<file path="src/rtl/md5_pkg.sv">
// Shared constants, state encoding and per-byte source selection for the MD5 padder.
// Pure declarations: no logic, no latency, no flow control.
package md5_pkg;

  localparam int         MD5_BLOCK_BYTES = 64;
  localparam int         MD5_LEN_BYTES   = 8;
  localparam logic [7:0] MD5_PAD_BYTE    = 8'h80;
  localparam int         MD5_LEN_START   = MD5_BLOCK_BYTES - MD5_LEN_BYTES;

  typedef enum logic [1:0] {
    ST_FILL,
    ST_EMIT,
    ST_EXTRA
  } md5_state_t;

  typedef enum logic [1:0] {
    SRC_DATA,
    SRC_PAD,
    SRC_ZERO,
    SRC_LEN
  } md5_src_t;

  // fill: bytes of message data in the block; term: message ends in this block;
  // extra: the overflow block that carries only padding and length.
  function automatic md5_src_t byte_src(input int k, input logic [6:0] fill,
                                        input logic term, input logic extra,
                                        input logic pad0);
    md5_src_t src;
    src = SRC_ZERO;
    if (extra) begin
      if (k >= MD5_LEN_START)     src = SRC_LEN;
      else if (k == 0 && pad0)    src = SRC_PAD;
    end else if (k < int'(fill)) begin
      src = SRC_DATA;
    end else if (term && k == int'(fill)) begin
      src = SRC_PAD;
    end else if (term && k >= MD5_LEN_START && int'(fill) < MD5_LEN_START) begin
      src = SRC_LEN;
    end
    return src;
  endfunction

endpackage

</file>
<file path="src/rtl/md5_pad_sel.sv">
// Combinational block former: picks data, 0x80, zero or length for each of the 64 bytes.
// Zero latency; no flow control of its own.
module md5_pad_sel
  import md5_pkg::*;
#(
  parameter int LEN_W = 61
) (
  input  logic [8*MD5_BLOCK_BYTES-1:0] data_blk,
  input  logic [6:0]                   fill,
  input  logic                         term,
  input  logic                         extra,
  input  logic                         pad0,
  input  logic [LEN_W-1:0]             msg_len,
  output logic [8*MD5_BLOCK_BYTES-1:0] blk
);

  logic [63:0] bit_len;

  always_comb begin
    bit_len = 64'(msg_len) << 3;
    blk     = '0;
    for (int k = 0; k < MD5_BLOCK_BYTES; k++) begin
      case (byte_src(k, fill, term, extra, pad0))
        SRC_DATA: blk[k*8 +: 8] = data_blk[k*8 +: 8];
        SRC_PAD:  blk[k*8 +: 8] = MD5_PAD_BYTE;
        // length field starts on an 8-byte boundary, so k%8 is the length byte index
        SRC_LEN:  blk[k*8 +: 8] = bit_len[(k % 8)*8 +: 8];
        default:  blk[k*8 +: 8] = 8'h00;
      endcase
    end
  end

endmodule

</file>
<file path="src/rtl/md5_padder.sv">
// Packs message beats into 64-byte blocks with MD5 padding; block valid the cycle after the
// completing beat, held stable until out_ready; in_ready is low whenever a block is held.
module md5_padder
  import md5_pkg::*;
#(
  parameter int IN_BYTES = 4,
  parameter int LEN_W    = 61
) (
  input  logic                          clk,
  input  logic                          rst_n,
  input  logic                          in_valid,
  output logic                          in_ready,
  input  logic [8*IN_BYTES-1:0]         in_data,
  input  logic [$clog2(IN_BYTES+1)-1:0] in_nbytes,
  input  logic                          in_last,
  output logic                          out_valid,
  input  logic                          out_ready,
  output logic [8*MD5_BLOCK_BYTES-1:0]  out_block,
  output logic                          out_last,
  output logic                          busy
);

  localparam int NB_W  = $clog2(IN_BYTES + 1);
  localparam int SLOTS = MD5_BLOCK_BYTES / IN_BYTES;

  md5_state_t                   state_q;
  logic [6:0]                   fill_q;
  logic [LEN_W-1:0]             cnt_q;
  logic [8*MD5_BLOCK_BYTES-1:0] buf_q;
  logic                         pending_q;
  logic                         pad0_q;

  logic [6:0]                   n_eff;
  logic [6:0]                   fill_nxt;
  logic [LEN_W-1:0]             cnt_nxt;
  logic [8*MD5_BLOCK_BYTES-1:0] merged;
  logic [8*MD5_BLOCK_BYTES-1:0] sel_blk;
  logic [LEN_W-1:0]             sel_len;
  logic                         sel_extra;
  logic                         blk_done;

  assign in_ready  = rst_n && (state_q == ST_FILL);
  assign out_valid = (state_q != ST_FILL);
  assign busy      = (state_q != ST_FILL) || (cnt_q != '0);

  always_comb begin
    n_eff = 7'(IN_BYTES);
    if (in_last && (in_nbytes < NB_W'(IN_BYTES))) n_eff = 7'(in_nbytes);
  end

  assign fill_nxt = fill_q + n_eff;
  assign cnt_nxt  = cnt_q + LEN_W'(n_eff);
  assign blk_done = in_last || (fill_nxt == 7'(MD5_BLOCK_BYTES));

  // Non-last beats are always full, so the fill offset is a whole number of beat slots.
  always_comb begin
    merged = buf_q;
    for (int s = 0; s < SLOTS; s++) begin
      if (fill_q == 7'(s*IN_BYTES)) begin
        for (int i = 0; i < IN_BYTES; i++) begin
          if (7'(i) < n_eff) merged[(s*IN_BYTES + i)*8 +: 8] = in_data[i*8 +: 8];
        end
      end
    end
  end

  // In EMIT the former is only consulted to build the overflow block.
  assign sel_extra = (state_q == ST_EMIT);
  assign sel_len   = sel_extra ? cnt_q : cnt_nxt;

  md5_pad_sel #(
    .LEN_W(LEN_W)
  ) u_pad_sel (
    .data_blk(merged),
    .fill    (fill_nxt),
    .term    (in_last),
    .extra   (sel_extra),
    .pad0    (pad0_q),
    .msg_len (sel_len),
    .blk     (sel_blk)
  );

  always_ff @(posedge clk or negedge rst_n) begin
    if (!rst_n) begin
      state_q   <= ST_FILL;
      fill_q    <= '0;
      cnt_q     <= '0;
      buf_q     <= '0;
      pending_q <= 1'b0;
      pad0_q    <= 1'b0;
      out_block <= '0;
      out_last  <= 1'b0;
    end else begin
      case (state_q)
        ST_FILL: begin
          if (in_valid) begin
            cnt_q <= cnt_nxt;
            if (blk_done) begin
              out_block <= sel_blk;
              out_last  <= in_last && (fill_nxt < 7'(MD5_LEN_START));
              pending_q <= in_last && (fill_nxt >= 7'(MD5_LEN_START));
              pad0_q    <= (fill_nxt == 7'(MD5_BLOCK_BYTES));
              fill_q    <= '0;
              state_q   <= ST_EMIT;
            end else begin
              buf_q  <= merged;
              fill_q <= fill_nxt;
            end
          end
        end
        ST_EMIT: begin
          if (out_ready) begin
            if (pending_q) begin
              out_block <= sel_blk;
              out_last  <= 1'b1;
              pending_q <= 1'b0;
              state_q   <= ST_EXTRA;
            end else begin
              if (out_last) cnt_q <= '0;
              out_last <= 1'b0;
              state_q  <= ST_FILL;
            end
          end
        end
        ST_EXTRA: begin
          if (out_ready) begin
            cnt_q    <= '0;
            out_last <= 1'b0;
            state_q  <= ST_FILL;
          end
        end
        default: state_q <= ST_FILL;
      endcase
    end
  end

endmodule

</file>
<file path="config.mk">
export PLATFORM = ihp-sg13g2
export DESIGN_NAME = md5_padder
export DESIGN_NICKNAME = d
export VERILOG_FILES = /design/src/rtl/md5_pkg.sv /design/src/rtl/md5_pad_sel.sv /design/src/rtl/md5_padder.sv
export SDC_FILE = /design/constraint.sdc
export NUM_CORES = 2
export LEC_CHECK = 0
export BUFFER_PORTS_ARGS = -buffer_cell sg13g2_buf_2
export CAP_MARGIN = 20
export CORE_ASPECT_RATIO = 1.2
export CORE_MARGIN = 17
export CORE_UTILIZATION = 26
export CTS_CLUSTER_SIZE = 8
export DETAILED_ROUTE_END_ITERATION = 10
export PLACE_DENSITY = 0.52
export SLEW_MARGIN = 20
export SYNTH_ARGS = -nofsm -noshare
export SYNTH_HDL_FRONTEND = slang
export SYNTH_SLANG_ARGS = --single-unit
</file>
<file path="constraint.sdc">
create_clock -name clk -period 3.7 [get_ports clk]
set_clock_uncertainty 0.1 [all_clocks]
set_input_delay 0.555 -clock clk [delete_from_list [all_inputs] [get_ports clk]]
set_output_delay 0.555 -clock clk [all_outputs]
set_load 0.01 [all_outputs]
</file>
<file path="ihp-sg13g2_excerpts/config.mk">
# Excerpt of ihp-sg13g2/config.mk
# The design's config.mk overrides what is set with ?=.
export DONT_USE_CELLS += \
sg13g2_lgcp_1 \
sg13g2_sighold \
sg13g2_slgcp_1 \
sg13g2_dfrbp_2
export IO_PLACER_V ?= Metal2
export IO_PLACER_H ?= Metal3
export MIN_ROUTING_LAYER    ?= Metal2
export MAX_ROUTING_LAYER    ?= Metal5
</file>
<file path="ihp-sg13g2_excerpts/tech.lef">
# Excerpt of ihp-sg13g2/lef/sg13g2_tech.lef
LAYER Metal2
  TYPE ROUTING ;
  DIRECTION VERTICAL ;
  PITCH 0.48 ;
  WIDTH 0.20 ;
END Metal2
LAYER Metal3
  TYPE ROUTING ;
  DIRECTION HORIZONTAL ;
  PITCH 0.42 ;
  WIDTH 0.20 ;
END Metal3
LAYER Metal4
  TYPE ROUTING ;
  DIRECTION VERTICAL ;
  PITCH 0.48 ;
  WIDTH 0.20 ;
END Metal4
LAYER Metal5
  TYPE ROUTING ;
  DIRECTION HORIZONTAL ;
  PITCH 0.42 ;
  WIDTH 0.20 ;
END Metal5
# Excerpt of ihp-sg13g2/lef/sg13g2_stdcell.lef
SITE CoreSite
  CLASS CORE ;
  SIZE 0.48 BY 3.78 ;
END CoreSite
</file>
<file path="ihp-sg13g2_excerpts/setRC.tcl">
# Excerpt of ihp-sg13g2/setRC.tcl
# kohm/um and pF/um, for estimates until the routed wires are extracted.
set_layer_rc -layer Metal2 -resistance 2.53519E-03 -capacitance 1.69121E-04
set_layer_rc -layer Metal3 -resistance 1.54329E-03 -capacitance 1.82832E-04
set_layer_rc -layer Metal4 -resistance 6.31424E-04 -capacitance 1.66454E-04
set_layer_rc -layer Metal5 -resistance 6.84051E-04 -capacitance 8.57431E-05
set_wire_rc -signal -resistance 2.07259E-03 -capacitance 1.73072E-04
set_wire_rc -clock -resistance 2.48603E-03 -capacitance 1.44812E-04
</file>
<file path="ihp-sg13g2_excerpts/cells.lib">
/* Excerpt of the cell library that the flow read, with its values unchanged. It holds, for a
   selection of cell families, the type with the most instances after synthesis. Some cells of the
   worst setup path after synthesis are included. Delay tables are given for some arcs of that path.
   Where several tables fit an arc's edges, the slowest sets its delay; tables that set no delay on
   this path are left out. Everything else is left out. */
/* ihp-sg13g2/lib/sg13g2_stdcell_typ_1p20V_25C.lib */
library (sg13g2_stdcell_typ_1p20V_25C) {
  delay_model : table_lookup;
  capacitive_load_unit (1,pf);
  leakage_power_unit : "1pW";
  time_unit : "1ns";
  voltage_unit : "1V";
  nom_temperature : 25;
  nom_voltage : 1.2;
  operating_conditions (sg13g2_stdcell_typ_1p20V_25C) {
    process : 1;
    temperature : 25;
    voltage : 1.2;
  }
  lu_table_template (TIMING_DELAY_7x7ds1) {
    variable_1 : input_net_transition;
    variable_2 : total_output_net_capacitance;
  }
  cell (sg13g2_buf_4) {
    area : 14.5152;
    pin (X) {
      direction : "output";
      function : "A";
      timing () {
        related_pin : "A";
        timing_sense : positive_unate;
        timing_type : combinational;
        cell_fall (TIMING_DELAY_7x7ds1) {
          index_1 ("0.0186, 0.0966, 0.174, 0.3294, 0.6408, 1.263, 2.5074");
          index_2 ("0.001, 0.0936, 0.156, 0.2592, 0.432, 0.72, 1.2");
          values ( \
            "0.0624446, 0.126646, 0.162059, 0.219971, 0.3164, 0.47678, 0.744084", \
            "0.0998451, 0.165055, 0.200625, 0.258456, 0.354944, 0.515315, 0.782426", \
            "0.124525, 0.191821, 0.227359, 0.285247, 0.381483, 0.541902, 0.809068", \
            "0.159644, 0.231784, 0.267445, 0.325087, 0.421314, 0.581694, 0.848629", \
            "0.206049, 0.287523, 0.324136, 0.381138, 0.476863, 0.636349, 0.903047", \
            "0.260422, 0.356317, 0.393672, 0.451581, 0.546171, 0.704788, 0.970741", \
            "0.316414, 0.433542, 0.476436, 0.536923, 0.632485, 0.792146, 1.05667" \
          );
        }
      }
    }
    pin (A) {
      direction : "input";
      capacitance : 0.00370215;
    }
  }
  cell (sg13g2_dfrbpq_1) {
    area : 48.9888;
    cell_leakage_power : 510.516;
    pin (Q) {
      direction : "output";
      function : "IQ";
    }
    pin (CLK) {
      direction : "input";
      capacitance : 0.00276968;
    }
    pin (D) {
      direction : "input";
      capacitance : 0.00141962;
    }
    pin (RESET_B) {
      direction : "input";
      capacitance : 0.00508666;
    }
    ff (IQ,IQN) {
      clear : "RESET_B'";
      clocked_on : "CLK";
      next_state : "D";
    }
  }
  cell (sg13g2_mux2_1) {
    area : 18.144;
    cell_leakage_power : 246.339;
    pin (X) {
      direction : "output";
      function : "(!S*A0)+(S*A1)";
      timing () {
        related_pin : "S";
        timing_sense : negative_unate;
        timing_type : combinational;
        when : "(A0 * !A1)";
        cell_fall (TIMING_DELAY_7x7ds1) {
          index_1 ("0.0186, 0.0966, 0.174, 0.3294, 0.6408, 1.263, 2.5074");
          index_2 ("0.001, 0.0234, 0.039, 0.0648, 0.108, 0.18, 0.3");
          values ( \
            "0.138607, 0.204684, 0.240811, 0.299048, 0.395457, 0.555442, 0.821987", \
            "0.171992, 0.237997, 0.274246, 0.332492, 0.428918, 0.58914, 0.855724", \
            "0.193266, 0.259153, 0.295551, 0.353757, 0.450214, 0.610351, 0.876965", \
            "0.223782, 0.289763, 0.326061, 0.384371, 0.480781, 0.640974, 0.90745", \
            "0.268417, 0.334422, 0.370815, 0.429111, 0.525507, 0.685743, 0.952196", \
            "0.330238, 0.396961, 0.433315, 0.491585, 0.588106, 0.748273, 1.01484", \
            "0.412935, 0.481315, 0.517845, 0.576458, 0.672935, 0.833431, 1.0999" \
          );
        }
      }
    }
    pin (A0) {
      direction : "input";
      capacitance : 0.00278055;
    }
    pin (A1) {
      direction : "input";
      capacitance : 0.00288461;
    }
    pin (S) {
      direction : "input";
      capacitance : 0.00505031;
    }
  }
  cell (sg13g2_nand2_1) {
    area : 7.2576;
    cell_leakage_power : 81.2456;
    pin (Y) {
      direction : "output";
      function : "!(A*B)";
    }
    pin (A) {
      direction : "input";
      capacitance : 0.00288593;
    }
    pin (B) {
      direction : "input";
      capacitance : 0.00297812;
    }
  }
  cell (sg13g2_o21ai_1) {
    area : 9.072;
    cell_leakage_power : 126.64;
    pin (Y) {
      direction : "output";
      function : "!((A1+A2)*B1)";
    }
    pin (A1) {
      direction : "input";
      capacitance : 0.00337155;
    }
    pin (A2) {
      direction : "input";
      capacitance : 0.0033406;
    }
    pin (B1) {
      direction : "input";
      capacitance : 0.00320963;
    }
  }
}
</file>
**Word level (Yosys, flattened, before mapping)**

Cells that the tools add are included.

- Register bits: 1097
- Input bits: 40

- Add/sub/neg operators: 2
- $lt $le $gt $ge: 72
- Equality and inequality tests: 216
- Multiplexer cells: 367
- Bitwise gates (word level): 1
- Reductions and logical operators: 150

Operator list:

| kind | number |
|---|---|
| two-way mux 512 bit | 4 |
| case mux 8 bit (3 select lines) | 64 |
| case mux 512 bit (2 select lines) | 1 |
| two-way mux 32 bit | 16 |
| two-way mux 8 bit | 64 |
| two-way mux 2 bit | 198 |
| two-way mux 61 bit | 6 |
| equality test 7 bit, first input constant | 32 |
| < comparator 6 x 7 -> 1 bit, first input constant | 32 |
| case mux 61 bit (3 select lines) | 1 |
| equality test 2 x 1 -> 1 bit, second input constant | 65 |
| equality test 2 bit, second input constant | 65 |
| logical NOT 2 bit | 65 |
| equality test 6 x 7 -> 1 bit, first input constant | 16 |
| < comparator 5 x 7 -> 1 bit, first input constant | 16 |
| logical AND 1 bit | 69 |
| adder 61 x 7 -> 61 bit | 1 |
| nonzero test 61 bit | 1 |
| equality test 5 x 7 -> 1 bit, first input constant | 8 |
| equality test 7 x 6 -> 1 bit, second input constant | 8 |
| < comparator 4 x 7 -> 1 bit, first input constant | 8 |
| equality test 4 x 7 -> 1 bit, first input constant | 4 |
| equality test 7 x 5 -> 1 bit, second input constant | 4 |
| < comparator 1 x 7 -> 1 bit, first input constant | 4 |
| other kinds (28) | 56 |

**Longest topological paths before layout**

- Depth after elaboration: 15
- Mapped depth: 15
- Depth with buffers taken out: 7

**By module**

From an unflattened synthesis, not the netlist that was laid out.

- Cells, all modules: 4793
- Area, all modules: 104076.5 um2

Modules (own cells, without submodules):

| module | times used | cells each | area each (um2) |
|---|---|---|---|
| md5_padder | 1 | 3870 | 95210.4 |
| md5_pad_sel | 1 | 923 | 8866.1 |

**Least setup slack after synthesis**

Ideal clock, no wire load.

- Path type: in2reg
- From: in in_nbytes[1]
- To: reg out_block[471]
- Library setup time: 119 ps
- Arrival: 1952 ps
- Required time: 3481 ps
- Path slack: 1529 ps
- Stages: 13
- Buffers on the path: 6
- Cells stage by stage: buf_4 -> a22oi_1 -> buf_4 -> o21ai_1 -> buf_8 -> nand3_1 -> a221oi_1 -> buf_4 -> a21o_2 -> buf_16 -> buf_8 -> mux2_1 -> a21o_1

- Word-level cells in the longest chain between the ends: 15

Ends and longest elaborated chain:

| element | RTL line | source |
|---|---|---|
| start, declared | md5_padder.sv:14 | `input logic [$clog2(IN_BYTES+1)-1:0] in_nbytes,` |
| < comparator 3 bit | md5_padder.sv:48 | `if (in_last && (in_nbytes < NB_W'(IN_BYTES))) n_eff = 7'(in_nbytes);` |
| logical AND 1 bit | md5_padder.sv:48 |  |
| two-way mux 3 bit * | md5_padder.sv:48 |  |
| adder 7 bit | md5_padder.sv:51 | `assign fill_nxt = fill_q + n_eff;` |
| < comparator 7 x 6 -> 1 bit | -- |  |
| logical AND 1 bit | md5_pkg.sv:37 | `end else if (term && k >= MD5_LEN_START && int'(fill) < MD5_LEN_START) begin` |
| two-way mux 1 bit | md5_pkg.sv:37 |  |
| two-way mux 2 bit | md5_pkg.sv:35 | `end else if (term && k == int'(fill)) begin` |
| two-way mux 2 bit | md5_pkg.sv:33 | `end else if (k < int'(fill)) begin` |
| two-way mux 2 bit | md5_pkg.sv:30 | `if (extra) begin` |
| equality test 2 bit, or another cell as far along | md5_pad_sel.sv:23 | `case (byte_src(k, fill, term, extra, pad0))` |
| case mux 8 bit (3 select lines) | md5_pad_sel.sv:23 |  |
| two-way mux 512 bit, on equally long branches | md5_padder.sv:113, md5_padder.sv:98 |  |
| two-way mux 512 bit, on equally long branches | md5_padder.sv:112, md5_padder.sv:96 |  |
| case mux 512 bit (2 select lines) | md5_padder.sv:94 | `case (state_q)` |
| end signal, assigned | md5_padder.sv:99 | `out_block <= sel_blk;` |
| end signal, assigned | md5_padder.sv:114 | `out_block <= sel_blk;` |
| end, declared | md5_padder.sv:18 | `output logic [8*MD5_BLOCK_BYTES-1:0] out_block,` |

Every way passes the cells marked *; elsewhere a longest branch is shown, timed or not. The select of a mux whose other input is x is not followed.
A chain may end at the register's enable or synchronous reset.

**Final worst setup path**

- From: reg fill_q[1]
- To: reg buf_q[330]

- Word-level cells in the longest chain between the ends: 5

Ends and longest elaborated chain:

| element | RTL line | source |
|---|---|---|
| start, declared | md5_padder.sv:27 | `logic [6:0] fill_q;` |
| start signal, assigned | md5_padder.sv:107 | `fill_q <= fill_nxt;` |
| adder 7 bit | md5_padder.sv:51 |  |
| equality test 7 bit | md5_padder.sv:53 | `assign blk_done = in_last \|\| (fill_nxt == 7'(MD5_BLOCK_BYTES));` |
| logical OR 1 bit | md5_padder.sv:53 |  |
| NOT 1 bit (no line) | -- |  |
| AND reduction 3 bit (no line) | -- |  |
| end signal, assigned | md5_padder.sv:106 | `buf_q <= merged;` |
| end, declared | md5_padder.sv:29 | `logic [8*MD5_BLOCK_BYTES-1:0] buf_q;` |

Parallel ways exist; a longest one is shown, timed or not.

**Cells and area after synthesis, for the excerpt's cell types**

Cells by type:

| cell | number | area of all instances (um2) |
|---|---|---|
| dfrbpq_1 | 1097 | 53740.7 |
| mux2_1 | 852 | 15458.7 |
| o21ai_1 | 590 | 5352.5 |
| nand2_1 | 340 | 2467.6 |
| buf_4 | 162 | 2351.5 |
| types not in the excerpt (32) | 2439 | 22944.9 |
| all cells | 5480 | 102315.8 |

**Worst setup path after synthesis, arc by arc**

Ideal clock, no wire load.

- Path type: in2reg
- Arrival at the input port: 0.5550 ns

Arc by arc:

| cell | timing arc | edge in and out | input slew (ns) | output load (pF) | arc delay (ns) | arrival at the output (ns) |
|---|---|---|---|---|---|---|
| buf_4 | A->X | rise->rise | 0.0000 | 0.0171 | 0.0740 | 0.6290 |
| a22oi_1 | B2->Y | rise->fall | 0.0337 | 0.0036 | 0.0505 | 0.6796 |
| buf_4 | A->X | fall->fall | 0.0482 | 0.0121 | 0.0844 | 0.7640 |
| o21ai_1 | A1->Y | fall->rise | 0.0255 | 0.0087 | 0.1234 | 0.8874 |
| buf_8 | A->X | rise->rise | 0.1233 | 0.0252 | 0.1119 | 0.9992 |
| nand3_1 | A->Y | rise->fall | 0.0308 | 0.0089 | 0.0965 | 1.0958 |
| a221oi_1 | A1->Y | fall->rise | 0.0978 | 0.0039 | 0.1613 | 1.2571 |
| buf_4 | A->X | rise->rise | 0.1188 | 0.0233 | 0.1397 | 1.3968 |
| a21o_2 | A1->X | rise->rise | 0.0442 | 0.0173 | 0.1264 | 1.5232 |
| buf_16 | A->X | rise->rise | 0.0529 | 0.0727 | 0.0868 | 1.6100 |
| buf_8 | A->X | rise->rise | 0.0333 | 0.0661 | 0.0885 | 1.6986 |
| mux2_1 | S->X | rise->fall | 0.0464 | 0.0026 | 0.1551 | 1.8537 |
| a21o_1 | B1->X | fall->fall | 0.0349 | 0.0014 | 0.0982 | 1.9518 |

- Arrival: 1.9518 ns
- Required time: 3.4811 ns
- Path slack: 1.5293 ns

==> impl_metrics.csv <==
group,metric,value,unit
setup_path,path_cells,"buf_1 -> buf_1 -> or2_1 -> nor4_1 -> nand2_1 -> nor2_1 -> buf_1 -> mux2_1",
detailed_routing,drt-metal2-wl,148000,µm
detailed_routing,via_count,43165,
timing,min_period,3.16,ns
clock_network,numCtsBuffers,187,
timing,whs,0.105,ns
timing,fin_crit_sh,0.855,
timing,setup_ws,0.536,ns
detailed_routing,wl,300000,µm
clock_network,cts.sinks,1097,
yosys,yosysTopAreaCell,"dfrbpq_1",
pwr,peakVddDrop,7.21,mV
yosys,yosys-top-cells-area,"dfrbpq_1 (53%), mux2_1 (15%), o21ai_1 (5.2%), nand3_1 (2.7%), nand2_1 (2.4%)",
pwr,power_density,334,nW/µm²
setup_path,cp.required,3.92,ns
yosys,yosysSeqAreaShare,0.525,
place,dp_slack,0.286,ns
global_routing,overflow,0,
yosys,synth_top_area_frac,0.525,
clock_network,htree_levels,5,
timing,slew_headroom,0.655,
timing,drv_fanout,1,
place,placed_cell_area,105000,µm²
yosys,syn_inst,5480,
final_layout,postLayoutCellArea,114000,µm²
detailed_routing,wl_per_cell,48.1,µm
setup_path,cpMostUsedCell,"buf_1",
detailed_routing,dr.pass1.iters,5,
setup_path,r2r_slack,0.54,ns
setup_path,critical_path_buf_inv_count,3,
timing,report.final.slew_viol_count,0,
yosys,synth_area_per_cell,18.7,µm²
setup_path,crit_path_max_fanout,8,
timing,finalHoldViolations,0,
global_routing,grt_max_degree,17,
clock_network,cts.root.buffer_cell,"buf_16",
global_routing,grt_pass1_vias,45054,
final_layout,nets,6267,
run,cap_violations,0,
die,die-area,438000,µm²
die,die_w,607,µm
setup_path,critical_path.endpoint_type,"register",
setup_path,crit_family,"simple AND/OR/NAND/NOR gates",
global_routing,antenna_found_initial,4,
clock_network,clk_latency,0.45,ns
timing,timing.fmax,316,MHz
yosys,ys_warn_count,1,
clock_network,clock_path_buffers,4,
clock_network,post-cts-setup-buffers,0,
timing,setup_viol,0,
detailed_routing,via_per_inst,6.92,
clock_network,clkTransAtPathRegs,0.03,ns
global_routing,grt_first_pass_wirelength,412000,µm
detailed_routing,dr_wl_metal3,142000,µm
place,dp_cells,6038,
final_layout,syn2layout_area_growth,11.0,%
yosys,synth-seq-cells,1097,
worst_hold_path,hold_class,"register to register",
place,dp_hpwl,240000,µm
die,rows,181,
die,nWellTaps,0,
die,start_util,0.261,
yosys,synth_nets,5520,
setup_path,cpMaxStageDelayCell,"nor4_1",
setup_path,cp_slowest_stage_delay,0.66,ns
yosys,yosys.cell_types.count,37,
die,fp.coreArea,391000,µm²
setup_path,crit_path_start_kind,"register",
clock_network,ctsResizeCount,0,
pwr,p_leak,18000,nW
place,io_buffers,555,
global_routing,grt_usage,0.0857,
final_layout,drive_gt1_frac,0.135,
timing,setup-tns-final,0,ns
outcome,violations,"max-fanout violations",
final_layout,nFillCells,25759,
timing,rsz0062_at_grt,"false",
die,die-height,721,µm
detailed_routing,wl_metal4,10700,µm
setup_path,arrival,3.38,ns
final_layout,final_cells,6238,
detailed_routing,ant_nets,0,
outcome,status,"finished with violations",
clock_network,ctsHoldBuffers,0,
place,place_congestion,0.522,
detailed_routing,drt_iter0_drc,2884,
detailed_routing,drc,0,
timing,worst_slew_pin_slew,0.864,ns
die,num_io_pins,556,
yosys,syn_area,102000,µm²
clock_network,cts_tree,"built",
setup_path,path_class,"register to register",
-- Yosys cell counts --
library cell,instances
nor2_1,171
or4_1,4
buf_8,88
or2_1,11
a21oi_1,266
a21oi_2,1
buf_1,332
or3_1,2
buf_2,179
a22oi_1,96
nand2b_1,32
and2_1,189
a21o_2,1
xnor2_1,9
nor3_1,82
nor2_2,1
mux2_1,852
nor2b_2,1
buf_4,162
and3_1,25
buf_16,2
and4_1,9
dfrbpq_1,1097
inv_1,314
a221oi_1,71
nand3_1,309
nor4_2,12
nand2_1,340
o21ai_1,590
a21o_1,74
nand2_2,2
xor2_1,7
nand4_1,29
nor2b_1,41
nand3b_1,6
nor4_1,62
nor3_2,11
-- registers in the layout, indices dropped and copies added (netlist names) --
name and flops:
pending_q 1, fill_q 7, buf_q 512, state_q 2, out_block 512, pad0_q 1, cnt_q 61, out_last 1
-- final timing paths --
| kind | startpoint | to | depth (start not counted) |
|---|---|---|---|
| max | fill_q[1]$_DFFE_PN0P_ | buf_q[330]$_DFFE_PN0P_ | 8 |
| min | buf_q[489]$_DFFE_PN0P_ | buf_q[489]$_DFFE_PN0P_ | 0 |
| max reg2reg | fill_q[1]$_DFFE_PN0P_ | buf_q[330]$_DFFE_PN0P_ | 8 |
| min reg2reg | buf_q[489]$_DFFE_PN0P_ | buf_q[489]$_DFFE_PN0P_ | 0 |
| max in group asynchronous | rst_n | out_block[102]$_DFFE_PN0P_ | 6 |
| min in group asynchronous | rst_n | buf_q[91]$_DFFE_PN0P_ | 2 |
-- layout by cell type (no fill, tap or decap), types with 2 or more instances in the layout --
master       n
a221oi_1    71
nand2b_1    32
a22oi_1     96
nand3b_1     6
buf_2      606
and2_1     189
nor2_1     171
nor2b_1     41
and3_1      25
nand2_2      2
mux2_1     852
a21oi_1    266
buf_16     198
nor3_1      82
nand4_1     29
o21ai_1    590
inv_1      315
or3_1        2
nor4_1      62
buf_4        6
dfrbpq_1  1097
a21o_1      74
or4_1        4
or2_1       11
nor4_2      12
buf_1      704
xor2_1       7
nand3_1    309
and4_1       9
nor3_2      11
buf_8        5
nand2_1    340
xnor2_1      9
-- kinds of logic (layout without fill, tap and decap cells) --
group           Yosys count  after routing  synth area share
mux                     852            852             0.151
buf+inv                1077           1834             0.100
compound gates         1099           1099             0.106
other cells               0              1                 0
xor+xnor                 16             16           0.00227
simple gates           1339           1339             0.115
flops                  1097           1097             0.525
-- per-layer routing --
| metal | vias up | GRT usage | part of all wire |
|---|---|---|---|
| Metal1 | 21040 | - | - |
| Metal2 | 20940 | 0.197 | 0.49 |
| Metal3 | 1148 | 0.146 | 0.47 |
| Metal4 | 37 | 0.00365 | 0.036 |
| Metal5 | - | 0 | 0.00093 |
-- cell type report --
cell class / count / area (µm²) / share of cell area
Sequential cell: 1097 / 53700 / 0.473
Multi-Input combinational cell: 3306 / 38300 / 0.337
Timing Repair Buffer: 1321 / 10800 / 0.0952
Clock buffer: 198 / 8980 / 0.0791
Inverter: 314 / 1710 / 0.0150
Clock inverter: 1 / 5.44 / 0.0000479
Antenna cell: 1 / 5.44 / 0.0000479
-- metrics by stage --
step	util	total power, mW
3_3_place_gp	0.267	26.4
3_5_place_dp	0.267	26.4
6_report	0.290	38.0
4_1_cts	0.290	38.2
2_1_floorplan	-	23.8
5_1_grt	0.290	39.4
-- worst reg2reg max path, delay by kind of cell, from the launching register on --
family | cells | stage delay (ns)
and+or+nand+nor | 4 | 1.83
DFF | 1 | 0.20
muxes | 1 | 0.22
buffers and inverters | 3 | 0.71
-- where the power goes --
part | switching (mW) | internal [mW] | total, mW
Sequential | 0.679 | 18.5 | 19.2
Combinational | 4.41 | 2.61 | 7.02
Clock | 3.97 | 7.79 | 11.8
(Power assumes the default switching activity.)
